<file path="src/rtl/onehot_decoder_sync.sv">
`default_nettype none
// ============================================================================
// Module      : onehot_decoder_sync
// Description : Registered binary-to-one-hot decoder behind a 2-entry FIFO
//               with valid/ready handshakes on both sides. Defining
//               DEC_COUNT_EN adds the xfer_count completed-transfer counter.
// Revision    : 1.0 - initial release
// ============================================================================
module onehot_decoder_sync #(
    parameter int SEL_W = 2,
    parameter int CNT_W = 16,
    localparam int OUT_W = 2**SEL_W
) (
    input  logic             clk,
    input  logic             rst_n,
    input  logic             in_valid,
    output logic             in_ready,
    input  logic [SEL_W-1:0] in_code,
    input  logic             in_en,
    output logic             out_valid,
    input  logic             out_ready,
    output logic [OUT_W-1:0] out_onehot
`ifdef DEC_COUNT_EN
    ,
    output logic [CNT_W-1:0] xfer_count
`endif
);

    localparam logic [1:0] c_FULL = 2'd2;

    logic [OUT_W-1:0] r_mem [2];
    logic             r_wr_ptr;
    logic             r_rd_ptr;
    logic [1:0]       r_count;
    logic             r_out_valid;

    logic             w_push;
    logic             w_pop;
    logic [OUT_W-1:0] w_word;
    logic [1:0]       w_count_nxt;

    // in_ready depends only on stored occupancy, so a pop while full
    // cannot open the input in the same cycle.
    assign in_ready   = (r_count != c_FULL);
    assign out_valid  = r_out_valid;
    assign w_push     = in_valid & in_ready;
    assign w_pop      = r_out_valid & out_ready;
    assign w_word     = in_en ? (OUT_W'(1) << in_code) : '0;
    assign out_onehot = r_out_valid ? r_mem[r_rd_ptr] : '0;

    always_comb begin
        w_count_nxt = r_count;
        case ({w_push, w_pop})
            2'b10:   w_count_nxt = r_count + 2'd1;
            2'b01:   w_count_nxt = r_count - 2'd1;
            default: w_count_nxt = r_count;
        endcase
    end

    always_ff @(posedge clk or negedge rst_n) begin
        if (!rst_n) begin
            r_mem[0]    <= '0;
            r_mem[1]    <= '0;
            r_wr_ptr    <= 1'b0;
            r_rd_ptr    <= 1'b0;
            r_count     <= 2'd0;
            r_out_valid <= 1'b0;
        end else begin
            if (w_push) begin
                r_mem[r_wr_ptr] <= w_word;
                r_wr_ptr        <= ~r_wr_ptr;
            end
            if (w_pop) begin
                r_rd_ptr <= ~r_rd_ptr;
            end
            r_count     <= w_count_nxt;
            r_out_valid <= (w_count_nxt != 2'd0);
        end
    end

`ifdef DEC_COUNT_EN
    logic [CNT_W-1:0] r_xfer_count;

    always_ff @(posedge clk or negedge rst_n) begin
        if (!rst_n) begin
            r_xfer_count <= '0;
        end else if (w_pop) begin
            r_xfer_count <= r_xfer_count + CNT_W'(1);
        end
    end

    assign xfer_count = r_xfer_count;
`endif

endmodule
`default_nettype wire

</file>
<file path="config.mk">
export PLATFORM = ihp-sg13g2
export DESIGN_NAME = onehot_decoder_sync
export DESIGN_NICKNAME = d
export VERILOG_FILES = /design/src/rtl/onehot_decoder_sync.sv
export SDC_FILE = /design/constraint.sdc
export NUM_CORES = 1
export LEC_CHECK = 0
export ABC_AREA = 1
export BUFFER_PORTS_ARGS = -buffer_cell sg13g2_buf_2
export CAP_MARGIN = 40
export CORE_AREA = 20 20 83 86
export CTS_CLUSTER_SIZE = 5
export DETAILED_ROUTE_END_ITERATION = 6
export DIE_AREA = 0 0 103 106
export GPL_TIMING_DRIVEN = 0
export PLACE_DENSITY = 0.6
export SYNTH_ARGS = -nofsm -noshare
export SYNTH_HDL_FRONTEND = slang
export SYNTH_SLANG_ARGS = --single-unit
</file>
<file path="constraint.sdc">
create_clock -name clk -period 1.1 [get_ports clk]
set_input_delay 0.165 -clock clk [delete_from_list [all_inputs] [get_ports clk]]
set_output_delay 0.165 -clock clk [all_outputs]
set_load 0.005 [all_outputs]
</file>
## Word level (Yosys, flattened, before mapping)

Index checks and enable logic that the tools add are counted.

- Logic and storage cells: 32
- Output and inout bits: 6
- Bits of input ports: 7
- Flip-flop bits (word level): 13

- Multiplexer cells: 9
- $add $sub $neg: 2
- Shift operators: 1
- Bitwise operators: 6
- $lt $le $gt $ge: 3
- Reduce and logical (&&, ||, !) cells: 2
- Eq/ne operators: 3

Operator list:

| operator | number |
|---|---|
| 2-to-1 mux 4 bit | 6 |
| bitwise mux 8 bit | 1 |
| demux 4 bit (select 1 bit) | 1 |
| greater-or-equal comparator 2 bit, second input constant | 2 |
| NOT 1 -> 2 bit | 2 |
| one-hot mux 2 bit (2 select lines) | 1 |
| left shift 1 x 2 -> 4 bit, first input constant | 1 |
| adder 2 x 1 -> 2 bit, second input constant | 1 |
| AND 1 bit | 2 |
| == test 2 x 1 -> 1 bit, second input constant | 1 |
| == test 2 bit, second input constant | 1 |
| < comparator 2 x 1 -> 1 bit, second input constant | 1 |
| inequality test 2 bit, second input constant | 1 |
| NOT 1 bit | 2 |
| nonzero test 2 bit | 1 |
| subtractor 2 x 1 -> 2 bit, second input constant | 1 |
| logical AND 1 bit | 1 |

## Longest topological paths before layout

Gate-level depths: netlist of run 1.

- Depth in word-level cells: 6
- Mapped depth: 8
- Gate-level depth less buffers: 8

## Least setup slack after synthesis of run 1

No wires, ideal clock.

- Path type: register -> register
- Start point: register r_count[0]
- End point: register r_mem[7] (netlist name)
- Cell stages (with the launch flop): 6
- Setup slack: 0.297 ns
- Library setup time: 0.122 ns
- Buffers on the path: 0
- Required time: 0.978 ns
- Clock period less this slack: 0.803 ns
- Data arrival time: 0.681 ns
- Cell sequence: dfrbpq_1 inv_4 nand2_2 nand2_2 nor2_2 mux2_1

- Word-level cells in the longest chain between the ends: 2

Ends and longest elaborated chain:

| what | RTL line | text |
|---|---|---|
| start, declared | 34 | `logic [1:0] r_count;` |
| start signal, assigned | 76 | `r_count <= w_count_nxt;` |
| inequality test 2 bit | 44 | `assign in_ready = (r_count != c_FULL);` |
| via in_ready | 17 | `output logic in_ready,` |
| AND 1 bit | 46 | `assign w_push = in_valid & in_ready;` |
| end signal, assigned by index | 70 | `r_mem[r_wr_ptr] <= w_word;` |
| end, declared | 31 | `logic [OUT_W-1:0] r_mem [2];` |

The timed path passes the listed nets, and every way through them passes these cells.
A chain may end at the register's enable or synchronous reset.

## Worst setup path in the final report of run 1

- Start point: register r_rd_ptr
- End point: output out_onehot[1]

- Word-level cells in the longest chain between the ends: 5

Ends and longest elaborated chain:

| what | RTL line | text |
|---|---|---|
| start, declared | 33 | `logic r_rd_ptr;` |
| start signal, assigned | 74 | `r_rd_ptr <= ~r_rd_ptr;` |
| NOT 1 -> 2 bit (not written as such) | 49 | `assign out_onehot = r_out_valid ? r_mem[r_rd_ptr] : '0;` |
| 2-to-1 mux 4 bit (not written as such) (3 in series) | 49 |  |
| 2-to-1 mux 4 bit | 49 |  |
| end, declared | 22 | `output logic [OUT_W-1:0] out_onehot` |

Every way passes these cells. The select of a mux whose other input is x is not followed.

==> summary.txt, run 1 <==
Status
  • Outcome: complete, no violations

Floorplan
  • Io pins: 13
  • Die Y: approximately 110 µm
  • Tap cells: 0
  • Initial core utilization: 0.307
  • Core area: about 0.0038 mm²
  • Die W: between 100 and 150 µm
  • FP Rows: 16
  • DIE AREA: about 0.011 mm²

Critical path
  • Top fanout value on the critical path: 8
  • CP startpoint: r_rd_ptr
  • R2r startpoint: r_count[0]
  • Top Family by Delay on Critical Path: buffers and inverters
  • Worst setup EP type: output pin
  • Critical Path Most Common Cell: buf_2
  • Worst EP arrival: roughly 0.82 ns
  • CP cell instances: buf_1 > buf_2 > o21ai_1 > a21oi_1 > buf_2
  • CP Class: reg2out
  • CP Launch Type: register
  • Slowest-stage cell, CP: dfrbpq_1
  • CP max stage delay: ~0.19 ns
  • Buffers & Inverters on Critical Path: 3
  • CP required: about 0.94 ns

Layout
  • Commonest non-fill, non-tap cell in the layout: buf_2
  • Final Cell Area: between 0.001 and 0.0015 mm²
  • Layout fillers: between 200 and 250
  • Nets: just under 100
  • Layout cell share with drive strength beyond 1: 0.247
  • Most frequent cells in the layout: 16 x buf_2, 13 x dfrbpq_1, 11 x inv_1, 11 x nand2_1, 8 x o21ai_1
  • Diodes inserted: 0
  • Synth-to-layout area growth: 14.3%

Synthesis
  • Distinct cells, synth: 15
  • Post-synth top area share: 0.550
  • Gate Count Post-Synth: 70
  • Post-Syn Nets: 77
  • Top area cells in the synthesized netlist: dfrbpq_1 55%, nand2_1 6.9%, mux2_1 6.3%
  • Syn avg cell area: ~17 µm²
  • Post-synth top area cell: dfrbpq_1
  • Register area share after synthesis: 0.550
  • #FFs+latches synth: 13
  • Yosys warning count: 1
  • Synthesized area: about 0.0012 mm²

STA
  • Endpoints failing setup: 0
  • Max-slew headroom: 0.903
  • Clk_skew: 0.000698 ns
  • Post-layout min period: approximately 0.99 ns
  • Max-fanout violation count: 0
  • Worst Tran Pin Value: roughly 0.24 ns
  • RSZ-0062 raised after global routing: no
  • Tcrit/Tclk final: 0.898
  • Setup TNS: 0 ns
  • FMAX: 1.01 GHz
  • Final Hold Fails: 0
  • Final Slew Violations: 0

Routing
  • DR top layer: Metal4
  • Via count: 517
  • Post-DRT Antenna Nets: 0
  • Vias per std cell: roughly 5.8
  • Routed length on Metal3: 803 µm
  • Initial DRC Count: 57
  • Number of remaining DRC errors: 0
  • Drt pass-1 iters: 3
  • Detail Route Metal4 WL: roughly 14 µm
  • WL per Instance: about 22 µm
  • Routed WL: 1.92 mm
  • Wire length on Metal2: approximately 1.1 mm

Global routing
  • Vias in the first global route: 537
  • Initial antenna violation count: 0
  • Global-route wire length before repair: 3.18 mm
  • Grt total ovfl: 0
  • Largest net degree at the start of global routing: 9
  • Gr usage total: 0.0276

CTS
  • CTS Buf Count: 3
  • Clk slew on worst S/H paths: about 0.070 ns
  • Clock net sink count: 13
  • # H-tree levels: 1
  • CTS root buffer: buf_2
  • Clock Tree Buf Depth: 2
  • Clock latency on the worst-skew pair: 0.17 ns
  • CTS tree: done
  • Hold buffers post-CTS: 0

Run
  • Max cap viols: 0

Power and ir drop
  • Power Total: 1.67 mW
  • Power density cells: between 1000 and 1500 mW/mm²
  • Leakage power: roughly 160 nW
  • Max IR drop VDD: 7710 µV

Min path
  • HP Class: in2reg
  • Hold path start: in_code[0]

Placed design
  • Post-DP HPWL: roughly 1.6 mm
  • RD Place Congestion: about 0.47
  • Placed Area: roughly 0.0013 mm²
  • Port bufs: 12
kinds of logic after synthesis:
| kind of cell | share of synthesized area |
|---|---|
| AOI/OAI and AO/OA | 0.0940 |
| DFF | 0.550 |
| and+or+nand+nor | 0.205 |
| muxes | 0.0627 |
| buffers and inverters | 0.0627 |
| xor gates and xnor gates | 0.0251 |
through the flow:
stage                util  hold slack, ns  std cells  worst slack (ns)
global placement    0.336           0.292         82             0.226
finish              0.350           0.217         89             0.113
floorplan               -           0.262         70             0.297
detailed placement  0.341           0.295         85             0.199
global route        0.350           0.222         89           0.00762
CTS                 0.350           0.207         89            0.0474
state kept, by name (all words and copies together) (netlist names):
name	count
r_mem	8
out_valid	1
r_count	2
r_wr_ptr	1
r_rd_ptr	1
tightest hold or removal path, stage by stage:
cell and delay [ns]:
buf_2 0.06, nor3_1 0.05, nand2_1 0.04, o21ai_1 0.04
final cells by class:
cell class              instances  area, µm²  area share
plain buffers                   1       7.26     0.00549
flip-flops and latches         13        637       0.481
clock inverters                 1       5.44     0.00412
multi-input cells              45        448       0.339
inverters                      11       65.3      0.0494
clock buffers                   3       27.2      0.0206
repair buffers                 15        132       0.100
worst paths after layout:
check / to / cells after the start / slack (ns)
setup / recovery: out_onehot[1] / 5 / 0.11
setup reg to reg: r_mem[6] / 5 / 0.18
max in group asynchronous: r_mem[0] / 2 / 0.65
hold reg to reg: r_mem[2] / 2 / 0.31
min in group asynchronous: r_mem[7] / 2 / 0.34
hold / removal: r_mem[0] / 4 / 0.22
Yosys cell counts, drive strengths merged:
cell	number
a21oi	4
buf	1
dfrbpq	13
inv	11
mux2	4
nand2	14
nand3	6
nand4	1
nor2	1
nor2b	1
nor3	4
o21ai	8
xnor2	2
metal layers:
layer | vias to the layer above | global-route usage
Metal1 | 276 | -
Metal2 | 235 | 0.0772
Metal3 | 6 | 0.0392
Metal4 | 0 | 0
Metal5 | - | 0
power by group:
group / internal, mW / switching (mW)
registers: 0.916 / 0.0804
clock network: 0.0576 / 0.0948
logic: 0.256 / 0.264
timing repair:
action / in CTS / in global routing
setup endpoints to repair: 0 / 4
setup buffers: 0 / 0
resized for setup: 0 / 1
(Power assumes the default switching activity.)
==> run 2: changes to the inputs <==
RECOVER_POWER = 50   (was unset)
==> run 2 against run 1 <==
Clock skew hardly changed. Sequential cell count stayed put. Global-route usage unchanged. Cell count stayed put. Design area shrank 0.41%. First-iteration DRC count is 1.8% higher. Hold slack is essentially flat. Total power decreased by 0.22%. Via count unchanged. Register-to-register slack worse by 0.095 ns. Critical endpoint is now r_mem[6]. Largest cell class unchanged.
==> summary.txt, run 2 (synthesis gave the netlist of run 1 again) <==
Floorplan
  • Core area: 0.00377 mm² (unchanged)
  • Die W: 103 µm (unchanged)
  • DIE AREA: 0.0109 mm² (unchanged)
  • Initial core utilization: 0.307 (unchanged)
  • Die Y: 106 µm (unchanged)
  • Io pins: 13 (unchanged)
  • FP Rows: 16 (unchanged)
  • Tap cells: 0 (unchanged)

STA
  • RSZ-0062 raised after global routing: no
  • Final Slew Violations: 0 (unchanged)
  • Tcrit/Tclk final: 0.923 (+0.0254)
  • Endpoints failing setup: 0 (unchanged)
  • Setup TNS: 0 ns (unchanged)
  • Final Hold Fails: 0 (unchanged)
  • Max-fanout violation count: 0 (unchanged)
  • Clk_skew: 0.000637 ns (-0.0000606 ns)
  • Worst Tran Pin Value: 0.241 ns (-0.00174 ns)
  • FMAX: 0.985 GHz (-2.8%)
  • Post-layout min period: 1.02 ns (+0.0279 ns)
  • Max-slew headroom: 0.904 (about the same)

Run
  • Max cap viols: 0 (unchanged)

Routing
  • Routed WL: 1.92 mm (unchanged)
  • Wire length on Metal2: 1.10 mm (-0.18%)
  • Via count: 517 (unchanged)
  • WL per Instance: 21.6 µm (unchanged)
  • Post-DRT Antenna Nets: 0 (unchanged)
  • Initial DRC Count: 58 (+1.8%)
  • Vias per std cell: 5.81 (unchanged)
  • DR top layer: Metal4
  • Drt pass-1 iters: 3 (unchanged)
  • Detail Route Metal4 WL: 14 µm (unchanged)
  • Routed length on Metal3: 804 µm (+0.12%)
  • Number of remaining DRC errors: 0 (unchanged)

Layout
  • Synth-to-layout area growth: 13.8%
  • Biggest register: r_mem
  • Nets: 97 (unchanged)
  • Diodes inserted: 0 (unchanged)
  • Most frequent cells in the layout: 15 x buf_2, 13 x dfrbpq_1, 12 x nand2_1, 11 x inv_1, 8 x o21ai_1
  • Layout fillers: 251 (+0.80%)
  • Commonest non-fill, non-tap cell in the layout: buf_2
  • Final Cell Area: 0.00132 mm² (-0.41%)
  • Layout cell share with drive strength beyond 1: 0.225 (-0.0225)
  • Largest regs: r_mem (8), r_count (2)
  • Max reg flops: 8 (unchanged)
  • Final Util: 0.349 (-0.00144)

CTS
  • Clock latency on the worst-skew pair: 0.17 ns (about the same)
  • Clk slew on worst S/H paths: 0.07 ns (about the same)
  • Clock Tree Buf Depth: 2 (unchanged)
  • CTS root buffer: buf_2
  • # Post-CTS Setup Buffers: 0 (unchanged)
  • CTS tree: done
  • Clock net sink count: 13 (unchanged)
  • # H-tree levels: 1 (unchanged)
  • CTS Buf Count: 3 (unchanged)

Critical path
  • CP required: 1.17 ns (+0.23 ns)
  • Worst setup EP type: register
  • CP Launch Type: register
  • Top fanout value on the critical path: 5 (-3)
  • CP Class: reg2reg
  • Worst EP arrival: 1.08 ns (+0.26 ns)

Placed design
  • RD Place Congestion: 0.469 (unchanged)
  • Post-DP HPWL: 1.57 mm (unchanged)
  • Placed Area: 0.00129 mm² (unchanged)
  • Port bufs: 12 (unchanged)

Global routing
  • Global-route wire length before repair: 3.18 mm (unchanged)
  • Grt total ovfl: 0 (unchanged)
  • Largest net degree at the start of global routing: 9 (unchanged)
  • Initial antenna violation count: 0 (unchanged)
  • Gr usage total: 0.0276 (unchanged)
  • Vias in the first global route: 537 (unchanged)

Power and ir drop
  • Max IR drop VDD: 7710 µV (about the same)
  • Leakage power: 158 nW (-0.10%)
  • Power Total: 1.67 mW (-0.22%)
  • Power density cells: 1260 mW/mm² (+0.20%)

Min path
  • HP Class: in2reg

Status
  • Outcome: complete, no violations
## run 2: worst max-delay path: stages (launching register included)
cell      delay [ns]
dfrbpq_1        0.26
inv_4           0.05
nand2_2         0.05
nand2_1         0.18
nor2_2          0.18
mux2_1          0.20
## run 2: area by class of cell
cell class	count	area [µm²]	share of cell area
Multi-Input combinational cell	45	445	0.337
Clock buffer	3	27.2	0.0207
Clock inverter	1	5.44	0.00413
Timing Repair Buffer	15	131	0.0992
Sequential cell	13	637	0.483
Buffer	1	7.26	0.00551
Inverter	11	65.3	0.0496
## run 2: final timing paths
path / from / to / slack (ns) / cells past startpoint
hold / removal: in_code[0] / r_mem[0] / 0.22 / 4
min in group asynchronous: rst_n / r_mem[7] / 0.35 / 2
max in group asynchronous: rst_n / r_mem[0] / 0.64 / 2
setup reg to reg: r_count[0] / r_mem[6] / 0.08 / 5
hold reg to reg: r_mem[2] / r_mem[2] / 0.31 / 2
setup / recovery: r_count[0] / r_mem[6] / 0.08 / 5
## run 2: per-layer routing
metal   vias to the layer above  GRT usage
Metal1                      276          -
Metal2                      235     0.0772
Metal3                        6     0.0392
Metal4                        0          0
Metal5                        -          0
## run 2: report_power, final
| group | switching [mW] | internal (mW) |
|---|---|---|
| registers | 0.0804 | 0.916 |
| logic | 0.262 | 0.254 |
| clock network | 0.0948 | 0.0576 |
## run 2: per-stage QoR
step	setup slack [ns]	std cells	hold WS, ns
after floorplan	0.297	70	0.262
after global routing	0.00762	89	0.222
final	0.0847	89	0.217
after CTS	0.0474	89	0.207
after detailed placement	0.199	85	0.295
after global placement	0.226	82	0.292
## run 2: what timing repair did
item	4_1_cts	5_1_grt
hold buffers	0	0
resized for setup	0	1
endpoints found under the setup margin	0	4
